### config.mk
export PLATFORM = ihp-sg13g2
export DESIGN_NAME = instr_fetch_unit
export DESIGN_NICKNAME = d
export VERILOG_FILES = /design/src/rtl/instr_fetch_unit.sv
export SDC_FILE = /design/constraint.sdc
export NUM_CORES = 1
export LEC_CHECK = 0
export BUFFER_PORTS_ARGS = -buffer_cell sg13g2_buf_2
export CAP_MARGIN = 20
export CORE_MARGIN = 22
export CORE_UTILIZATION = 25
export CTS_BUF_LIST = sg13g2_buf_4
export DETAILED_ROUTE_END_ITERATION = 10
export GPL_TIMING_DRIVEN = 0
export SLEW_MARGIN = 20
export SYNTH_ARGS = -nofsm -noshare
export SYNTH_HDL_FRONTEND = slang
export SYNTH_SLANG_ARGS = --single-unit
### constraint.sdc
create_clock -name clk -period 1.8 [get_ports clk]
set_input_delay 0.09 -clock clk [delete_from_list [all_inputs] [get_ports clk]]
set_output_delay 0.09 -clock clk [all_outputs]
set_load 0.1 [all_outputs]
### src/rtl/instr_fetch_unit.sv
// Instruction fetch stage: PC, Avalon-style word reads, instruction latch and
// branch-delay-slot redirect handling. Optional stall counter: IFETCH_STALL_COUNT_EN.
module instr_fetch_unit #(
    parameter logic [31:0] RESET_VECTOR = 32'hBFC00000,
    parameter logic [31:0] HALT_ADDR    = 32'h00000000
) (
    input  logic        clk,
    input  logic        reset,
    output logic [31:0] mem_address,
    output logic        mem_read,
    input  logic        mem_waitrequest,
    input  logic [31:0] mem_readdata,
    output logic [31:0] instr,
    output logic [5:0]  opcode,
    output logic [5:0]  funct,
    output logic [31:0] pc_out,
    output logic        instr_valid,
    input  logic        instr_ready,
    input  logic        redirect,
    input  logic [31:0] redirect_target,
`ifdef IFETCH_STALL_COUNT_EN
    output logic [31:0] stall_count,
`endif
    output logic        active
);

    typedef enum logic [1:0] {
        S_FETCH  = 2'd0,
        S_HOLD   = 2'd1,
        S_HALTED = 2'd2
    } state_t;

    state_t      state_q;
    logic [31:0] pc_q;
    logic [31:0] instr_q;
    logic [31:0] pc_out_q;
    logic        mem_read_q;
    logic        instr_valid_q;
    logic        active_q;
    logic        pending_q;
    logic [31:0] pending_target_q;
    logic        handshake_s;
    logic [31:0] next_pc_d;

    // Consume handshake and the PC that follows the consumed instruction.
    always_comb begin
        handshake_s = 1'b0;
        next_pc_d   = pc_q + 32'd4;
        if (state_q == S_HOLD) begin
            handshake_s = instr_valid_q & instr_ready;
        end else begin
            handshake_s = 1'b0;
        end
        if (pending_q) begin
            next_pc_d = pending_target_q;
        end else begin
            next_pc_d = pc_q + 32'd4;
        end
    end

    // Fetch FSM with registered bus and decode-side outputs.
    always_ff @(posedge clk) begin
        if (reset) begin
            state_q          <= S_FETCH;
            pc_q             <= RESET_VECTOR;
            instr_q          <= 32'd0;
            pc_out_q         <= 32'd0;
            mem_read_q       <= 1'b0;
            instr_valid_q    <= 1'b0;
            active_q         <= 1'b1;
            pending_q        <= 1'b0;
            pending_target_q <= 32'd0;
        end else begin
            case (state_q)
                S_FETCH: begin
                    if (mem_read_q && !mem_waitrequest) begin
                        instr_q       <= mem_readdata;
                        pc_out_q      <= pc_q;
                        mem_read_q    <= 1'b0;
                        instr_valid_q <= 1'b1;
                        state_q       <= S_HOLD;
                    end else begin
                        mem_read_q    <= 1'b1;
                    end
                end
                S_HOLD: begin
                    if (handshake_s) begin
                        instr_valid_q <= 1'b0;
                        // A redirect arriving in a delay slot loses to the pending target.
                        if (pending_q) begin
                            pending_q <= 1'b0;
                        end else if (redirect) begin
                            pending_q        <= 1'b1;
                            pending_target_q <= redirect_target;
                        end
                        if (next_pc_d == HALT_ADDR) begin
                            active_q   <= 1'b0;
                            mem_read_q <= 1'b0;
                            state_q    <= S_HALTED;
                        end else begin
                            pc_q       <= next_pc_d;
                            mem_read_q <= 1'b1;
                            state_q    <= S_FETCH;
                        end
                    end
                end
                S_HALTED: begin
                    mem_read_q    <= 1'b0;
                    instr_valid_q <= 1'b0;
                    active_q      <= 1'b0;
                end
                default: begin
                    mem_read_q    <= 1'b0;
                    instr_valid_q <= 1'b0;
                    active_q      <= 1'b0;
                    state_q       <= S_HALTED;
                end
            endcase
        end
    end

`ifdef IFETCH_STALL_COUNT_EN
    logic [31:0] stall_count_q;

    // Saturating count of request cycles stalled by waitrequest.
    always_ff @(posedge clk) begin
        if (reset) begin
            stall_count_q <= 32'd0;
        end else if (state_q != S_HALTED && mem_read_q && mem_waitrequest
                     && stall_count_q != 32'hFFFFFFFF) begin
            stall_count_q <= stall_count_q + 32'd1;
        end else begin
            stall_count_q <= stall_count_q;
        end
    end

    assign stall_count = stall_count_q;
`endif

    assign mem_address = {pc_q[31:2], 2'b00};
    assign mem_read    = mem_read_q;
    assign instr       = instr_q;
    assign opcode      = instr_q[31:26];
    assign funct       = instr_q[5:0];
    assign pc_out      = pc_out_q;
    assign instr_valid = instr_valid_q;
    assign active      = active_q;

endmodule

==> reports/qor.csv, run 1 <==
metric,value,unit
CORE AREA,0.0535,mm²
Startpoint Class,register,
n_diodes,0,
via/cell ratio,5.51,
first-pass GRT wire length,60200,µm
FF+latch area,0.00658,mm²
# Taps,0,
total wire length,41200,µm
first-pass detailed-route iteration total,5,
Hold Path Class,in -> reg,
FILL cells,3510,
"Top cell by count, worst path",buf_1,
IO Pins,180,
Clock Skew,0.0107,ns
final worst slack,-0.459,ns
IO Port Bufs,176,
Avg WL per Cell,28.1,µm
DRC,0,
CTS tree,built,
hpwl dp,31900,µm
Routed Antenna Nets,0,
clock latency reported for the late side of the worst-skew pair,0.39,ns
max_cap viols,0,
post-synth cell types,37,
RSZ-0062 raised after global routing,true,
Power Dens Cells,350,mW/mm²
Worst Tran Pin Value,0.290,ns
Root Buffer,buf_4,
Setup Viol. Count Final,35,
FMAX,443,MHz
Crit Path Max Fanout,4,
starting density of the core,25.2,%
synthesized area,0.0134,mm²
"commonest non-fill, non-tap cell in the layout",nand2_1,
reg2reg end,pc_q[26],
full die area,0.0761,mm²
"Clk pin slew, worst setup/hold paths",0.04,ns
GRT Total Usage,7.03,%
Tcrit/Tclk final,125,%
maximum vdd ir drop,11.0,mV
Synth warnings,1,
syn avg cell area,15.0,µm²
fin. max-slew vios,0,
CTS sink cnt,134,
Hold Path Sink,pending_target_q[31],
grt ovf,0,
Seq cells post-synth,134,
largest net degree at the start of global routing,17,
multi-input logic area,0.00577,mm²
share of cells above drive strength 1,22.3,%
flop2flop setup slack,-0.46,ns
crit path max-delay cell type,nor4_2,
status,finished with violations,
min Tclk post-route,2.26,ns
Initial DRC Count,594,
"Arr. time, crit path",2.53,ns
CP Data Required Time,2.07,ns
Area Overhead vs Synth,45.3,%
antenna violations before repair,0,
Worst path max stage delay,0.22,ns
post-route cell area,0.0195,mm²
Die Wd,276,µm
Rel. slew slack,88.4,%
cells after synthesis,894,
max-fanout violation count,1,
clk buf depth,3,
Reg2Reg Depth,17,
number of global-route vias before repair,8203,
H-Tree Depth,5,
register area share after synthesis,48.8,%
most frequent cells in the layout,"227 x nand2_1, 209 x buf_1, 199 x buf_2",
worst reg2reg path startpoint,pc_q[12],
Final nets,1535,
Crit Path Category,reg -> reg,
critical-path cell list,nand3_1 > buf_2 > buf_8 > nor4_2 > buf_1 > buf_1 > buf_1 > and4_1 > xnor2_1 > o21ai_1 > nor4_2 > a21oi_2 > buf_8 > buf_16 > buf_2 > mux2_1 > a21o_1,
Worst setup EP type,register,
Hold Crit Depth,5,
gpl congestion,0.528,
hold_ws,0.0709,ns
placed inst area,0.0165,mm²
FP Rows,61,
Total Power,6.84,mW
cell leakage power,2220,nW
Die Y-Extent,276,µm
Num CTS Buffers,49,
Final Hold Fails,0,
hold path start,redirect,
detailed-route via count,8105,
failing checks,"fanout limit, setup timing",
synth_stat cells (all sizes together):
master	n	area (µm²)
a221oi	6	87.1
or3	8	102
and2	10	90.7
o21ai	37	336
a21o	10	127
nor2	33	254
dfrbpq	134	6560
nand2	238	1730
buf	123	1160
mux2	16	290
xnor2	9	131
a21oi	122	1110
inv	19	103
and4	7	103
xor2	4	58.1
nor4	14	174
nor2b	12	109
or4	3	43.5
nand3	24	218
nand4	18	196
a22oi	10	108
and3	4	50.8
nor3	13	125
or2	5	45.4
nand3b	1	12.7
tielo	1	7.26
tiehi	1	7.26
nand2b	12	109
final cells by class:
class	instances	area share, %
inverters	19	0.529
tie cells	136	5.05
multi-input cells	616	29.5
clock inverters	6	0.167
clock buffers	49	3.64
plain buffers	114	5.62
flip-flops and latches	134	33.7
repair buffers	396	21.8
worst max-delay path by stage:
stage / start / endpoint / slack [ns] / cells after the start
floorplan: pc_q[4] / pc_q[27] / -0.09 / 15
global placement: pc_q[5] / pc_q[2] / -0.41 / 13
detailed placement: pc_q[8] / pc_q[2] / -1.26 / 17
CTS: pc_q[2] / pc_q[2] / -0.42 / 18
global route: pc_q[3] / pc_q[4] / -0.57 / 17
finish: pc_q[12] / pc_q[26] / -0.46 / 17
per-layer routing:
layer   global-route usage, %  routed length (µm)
Metal2                   17.5               21000
Metal3                   11.0               17800
Metal4                  0.334                2350
Metal5                      0                  34
kinds of logic (layout without fill, tap and decap cells):
| group | count (synthesis) | count (layout) | share of synthesized area (%) |
|---|---|---|---|
| and+or+nand+nor | 402 | 402 | 25.0 |
| AOI/OAI and AO/OA | 185 | 185 | 13.2 |
| buffers and inverters | 142 | 584 | 9.36 |
| DFF | 134 | 134 | 48.8 |
| muxes | 16 | 16 | 2.16 |
| xor gates and xnor gates | 13 | 13 | 1.40 |
| other | 2 | 136 | 0.108 |
report_power, final:
part           internal, mW  switching [mW]  total, mW
registers              4.10          0.0424       4.14
clock network          1.00           0.793       1.80
logic                 0.288           0.607      0.896
total                  5.39            1.44       6.84
stage by stage:
stage	TNS (ns)	worst slack, ns	utilization (%)	cells
CTS	-12.31	-0.424	36.3	1455
global route	-17.61	-0.566	36.5	1470
floorplan	-2.09	-0.0945	-	1028
detailed placement	-35.22	-1.26	30.8	1262
global placement	-11.14	-0.405	30.0	1204
finish	-13.97	-0.459	36.5	1470
flip-flops by register name, indices dropped and copies added, names as in the netlist:
| register | count |
|---|---|
| instr_valid | 1 |
| active | 1 |
| pending_target_q | 32 |
| pc_q | 32 |
| mem_read | 1 |
| state_q | 2 |
| pending_q | 1 |
| pc_out | 32 |
| instr | 32 |
what timing repair did:
item                                   in CTS  in global routing
resized for setup                          89                 20
endpoints found under the hold margin      67                  0
setup buffers                              82                 30
setup endpoints to repair                  65                 62
hold buffers                               68                  0
gates cloned                                0                  0
pin swaps                                  45                 33
worst max-delay path, delay by kind of cell, from the launching register on:
family	cells	cell delay (ns)
mux	1	0.13
flops	1	0.20
simple gates	4	0.65
buf+inv	8	0.72
xor+xnor	1	0.10
compound gates	3	0.35
(Power assumes the default switching activity.)
==> inputs of run 2 (changes only) <==
--- a/config.mk
+++ b/config.mk
@@ -8,10 +8,12 @@
 export BUFFER_PORTS_ARGS = -buffer_cell sg13g2_buf_2
 export CAP_MARGIN = 20
 export CORE_MARGIN = 22
-export CORE_UTILIZATION = 25
+export CORE_UTILIZATION = 51
 export CTS_BUF_LIST = sg13g2_buf_4
 export DETAILED_ROUTE_END_ITERATION = 10
 export GPL_TIMING_DRIVEN = 0
+export PLACE_DENSITY = 0.8
+export SKIP_CTS_REPAIR_TIMING = 1
 export SLEW_MARGIN = 20
 export SYNTH_ARGS = -nofsm -noshare
 export SYNTH_HDL_FRONTEND = slang
==> reports/qor.csv, run 2 (synthesis results as in run 1) <==
metric,value,unit
Avg WL per Cell,27.4,µm
FILL cells,1111,
largest net degree at the start of global routing,17,
hpwl dp,28400,µm
share of cells above drive strength 1,22.4,%
Crit Path Category,reg -> reg,
CP Data Required Time,2.06,ns
Routed Antenna Nets,0,
Final nets,1491,
Die Wd,206,µm
Tcrit/Tclk final,136,%
GRT Total Usage,10.8,%
Initial DRC Count,638,
Num CTS Buffers,49,
Power Dens Cells,355,mW/mm²
"commonest non-fill, non-tap cell in the layout",nand2_1,
Reg power frac,60.6,%
Die Y-Extent,206,µm
post-route cell area,0.0193,mm²
first-pass GRT wire length,51600,µm
detailed-route via count,8122,
Psw,1.45,mW
DRC,0,
Worst Tran Pin Value,0.284,ns
via/cell ratio,5.70,
FP Rows,42,
full die area,0.0426,mm²
Startpoint Class,register,
min Tclk post-route,2.45,ns
Switching Share,21.1,%
failing checks,"fanout limit, setup timing",
fin. max-slew vios,0,
maximum vdd ir drop,6.50,mV
CORE AREA,0.0258,mm²
cell leakage power,550,nW
Total Power,6.84,mW
final worst slack,-0.647,ns
Setup Viol. Count Final,35,
total wire length,39000,µm
# Taps,0,
status,finished with violations,
FMAX,409,MHz
IO Port Bufs,176,
Rel. slew slack,88.7,%
n_diodes,0,
placed inst area,0.0165,mm²
IO Pins,180,
H-Tree Depth,5,
RSZ-0062 raised after global routing,true,
Root Buffer,buf_4,
grt ovf,0,
Int Pwr,5.40,mW
most frequent cells in the layout,"230 x nand2_1, 191 x buf_2, 166 x buf_1",
CTS tree,built,
number of global-route vias before repair,7372,
Comb power frac,13.3,%
first-pass detailed-route iteration total,5,
Area Overhead vs Synth,43.6,%
CTS sink cnt,134,
Crit Path Max Fanout,8,
max_cap viols,0,
gpl congestion,0.603,
Hold Path Class,in -> reg,
Worst setup EP type,register,
max-fanout violation count,1,
clk buf depth,3,
starting density of the core,52.2,%
Setup WS pre-CTS,-1.17,ns
clock latency reported for the late side of the worst-skew pair,0.40,ns
"Clk pin slew, worst setup/hold paths",0.04,ns
clock power share,26.1,%
Clock Skew,0.0165,ns
fin util,75.0,%
"Arr. time, crit path",2.71,ns
antenna violations before repair,0,
Final Hold Fails,0,
run 2: cell types whose count changed in the layout (fill, tap and decap cells not counted), moves of 2 or more:
cell      previous run  this run
dfrbpq_2             9         4
buf_16              10        13
nor4_1               6         8
buf_1              209       166
buf_4               60        65
nand2_1            227       230
nor4_2               8         6
dfrbpq_1           125       130
nand2_2             11         8
buf_2              199       191
run 2: layer usage:
layer   wire length (µm)  GRT usage (%)
Metal2             18800           25.8
Metal3             16900           17.9
Metal4              3070          0.345
Metal5               261              0
run 2: path summary, 6_finish.rpt:
| kind | startpoint | to | slack, ns | cells after the start |
|---|---|---|---|---|
| worst max-delay path | pc_q[2] | pc_q[0] | -0.65 | 18 |
| worst min register to register | pc_out[17] | pc_out[17] | 0.30 | 2 |
| worst min-delay path | reset | mem_read | 0.005 | 4 |
| worst max register to register | pc_q[2] | pc_q[0] | -0.65 | 18 |
run 2: layout make-up:
type | count | area (µm²) | area share (%)
Inverter | 19 | 103 | 0.536
Buffer | 121 | 1240 | 6.42
Clock buffer | 49 | 711 | 3.68
Timing Repair Buffer | 345 | 3910 | 20.3
Clock inverter | 6 | 32.7 | 0.169
Sequential cell | 134 | 6570 | 34.0
Tie cell | 136 | 987 | 5.11
Multi-Input combinational cell | 616 | 5750 | 29.8
run 2: per-stage QoR:
step,cells,setup TNS (ns),hold WS (ns)
3_5_place_dp,1261,-34.82,0.264
6_report,1426,-19.42,0.00498
5_1_grt,1426,-23.11,0.00522
4_1_cts,1316,-36.13,-0.162
2_1_floorplan,1028,-2.09,0.196
3_3_place_gp,1204,-9.61,0.260
run 2: critical path: stages (launching register included):
cell,delay [ns]
dfrbpq_2,0.19
buf_8,0.07
nand4_1,0.14
buf_4,0.13
or4_1,0.22
buf_8,0.10
buf_16,0.07
buf_16,0.07
nor4_1,0.20
o21ai_1,0.21
nand3_1,0.14
nor4_2,0.08
a21oi_2,0.09
buf_8,0.11
buf_16,0.08
buf_16,0.07
buf_16,0.07
nand3_1,0.15
a21oi_1,0.11
run 2: power groups by stage:
stage | clock network [mW] | logic [mW] | registers (mW)
floorplan | 0 | 0.340 | 4.38
global placement | 0 | 0.728 | 4.18
detailed placement | 0 | 0.760 | 4.19
CTS | 1.81 | 0.762 | 4.14
global route | 1.96 | 0.962 | 4.15
finish | 1.79 | 0.909 | 4.15
==> inputs of run 3 (changes only) <==
--- a/config.mk
+++ b/config.mk
@@ -13,6 +13,7 @@
 export DETAILED_ROUTE_END_ITERATION = 10
 export GPL_TIMING_DRIVEN = 0
 export PLACE_DENSITY = 0.8
+export REMOVE_ABC_BUFFERS = 1
 export SKIP_CTS_REPAIR_TIMING = 1
 export SLEW_MARGIN = 20
 export SYNTH_ARGS = -nofsm -noshare
==> reports/qor.csv, run 3 (synthesis results as in run 1) <==
metric,value,unit
Rel. slew slack,90.0,%
maximum vdd ir drop,7.57,mV
antenna violations before repair,0,
FP Rows,42,
hold_ws,0.131,ns
"Clk pin slew, worst setup/hold paths",0.04,ns
full die area,0.0426,mm²
reg2reg end,pc_q[23],
CTS sink cnt,134,
clk buf depth,3,
Die Wd,206,µm
Power Dens Cells,373,mW/mm²
# Taps,0,
DRC,0,
clock latency reported for the late side of the worst-skew pair,0.41,ns
RSZ-0062 raised after global routing,true,
GRT Total Usage,9.72,%
first-pass detailed-route iteration total,6,
cell leakage power,598,nW
starting density of the core,52.2,%
CTS tree,built,
Reg2Reg Depth,13,
Final nets,1419,
Num CTS Buffers,49,
detailed-route via count,7623,
critical-path cell list,buf_8 > nand4_1 > buf_4 > or4_1 > buf_2 > o21ai_1 > nand4_1 > a21o_1 > nor4_2 > a21oi_2 > buf_4 > mux2_1 > a21o_1,
FMAX,456,MHz
Initial DRC Count,520,
Hold Path Sink,pending_target_q[14],
Crit Path Max Fanout,8,
Avg WL per Cell,25.5,µm
n_diodes,0,
Routed Antenna Nets,0,
critical path startpoint,pc_q[2],
final worst slack,-0.395,ns
max-fanout violation count,1,
CP Data Required Time,2.08,ns
largest net degree at the start of global routing,17,
IO Port Bufs,177,
FILL cells,1166,
Worst path max stage delay,0.22,ns
setup TNS,-11.64,ns
Worst setup EP type,register,
gpl congestion,0.563,
Root Buffer,buf_4,
first-pass GRT wire length,47300,µm
grt ovf,0,
total wire length,34600,µm
share of cells above drive strength 1,22.2,%
Crit Path Category,reg -> reg,
fin. max-slew vios,0,
"commonest non-fill, non-tap cell in the layout",nand2_1,
max_cap viols,0,
via/cell ratio,5.63,
worst reg2reg path startpoint,pc_q[2],
Startpoint Class,register,
number of global-route vias before repair,6975,
Worst Tran Pin Value,0.251,ns
hold path start,redirect,
Die Y-Extent,206,µm
"Arr. time, crit path",2.48,ns
Clock Skew,0.0166,ns
min Tclk post-route,2.20,ns
H-Tree Depth,5,
CORE AREA,0.0258,mm²
Hold Path Class,in -> reg,
Area Overhead vs Synth,35.6,%
most frequent cells in the layout,"234 x nand2_1, 193 x buf_2, 134 x tiehi",
Setup Viol. Count Final,35,
IO Pins,180,
Hold Crit Depth,5,
status,finished with violations,
crit path max-delay cell type,or4_1,
failing checks,"fanout limit, setup timing",
hpwl dp,24800,µm
Final Hold Fails,0,
flop2flop setup slack,-0.40,ns
Tcrit/Tclk final,122,%
-- run 3: cell count changes in the layout (fill, tap and decap cells not counted), moves of 2 or more --
cell	delta
buf_16	-11
dfrbpq_1	-7
nand2_1	+4
buf_4	-4
nand2_2	-4
dfrbpq_2	+7
buf_2	+2
a21oi_2	-8
buf_8	-5
buf_1	-54
a21oi_1	+8
-- run 3: cell type report --
type,instances,area [µm²],share of cell area (%)
multi-input cells,616,5710,31.3
inverters,19,109,0.597
clock inverters,6,32.7,0.179
tie cells,136,987,5.41
clock buffers,49,711,3.90
flip-flops and latches,134,6580,36.1
repair buffers,394,4100,22.5
-- run 3: critical path, delay by kind of cell, from the launching register on --
family	cells	cell delay [ns]
AND/OR/NAND/NOR	4	0.71
AO/OA/AOI/OAI	4	0.57
multiplexers	1	0.13
buffers and inverters	4	0.45
flip-flops	1	0.20
-- run 3: worst max path at each step --
| stage | endpoint | slack [ns] |
|---|---|---|
| final | pc_q[23] | -0.40 |
| after global routing | pc_q[8] | -0.47 |
| after CTS | pc_q[7] | -1.46 |
| after detailed placement | pc_q[7] | -1.44 |
| after global placement | instr[5] | -2.28 |
| after floorplan | instr[0] | -1.05 |
-- run 3: per-layer routing --
metal	GRT usage (%)	routed length (µm)	vias up
Metal5	0	18	-
Metal4	0.555	2010	4
Metal3	15.9	15200	339
Metal2	23.3	17300	3434
Metal1	-	-	3846
-- run 3: metrics by stage --
stage	worst slack, ns	instances	power (mW)	util (%)	instance area (µm²)
CTS	-1.46	1233	6.69	63.3	16300
global route	-0.471	1354	7.01	70.8	18200
floorplan	-1.05	905	4.67	-	13300
detailed placement	-1.44	1178	4.91	60.4	15600
finish	-0.395	1354	6.79	70.8	18200
global placement	-2.28	1082	4.88	57.7	14900
-- run 3: power by group --
| part | total [mW] | switching (mW) | internal, mW |
|---|---|---|---|
| registers | 4.14 | 0.0419 | 4.10 |
| logic | 0.836 | 0.577 | 0.259 |
| clock network | 1.81 | 0.811 | 1.00 |
| total | 6.79 | 1.43 | 5.36 |
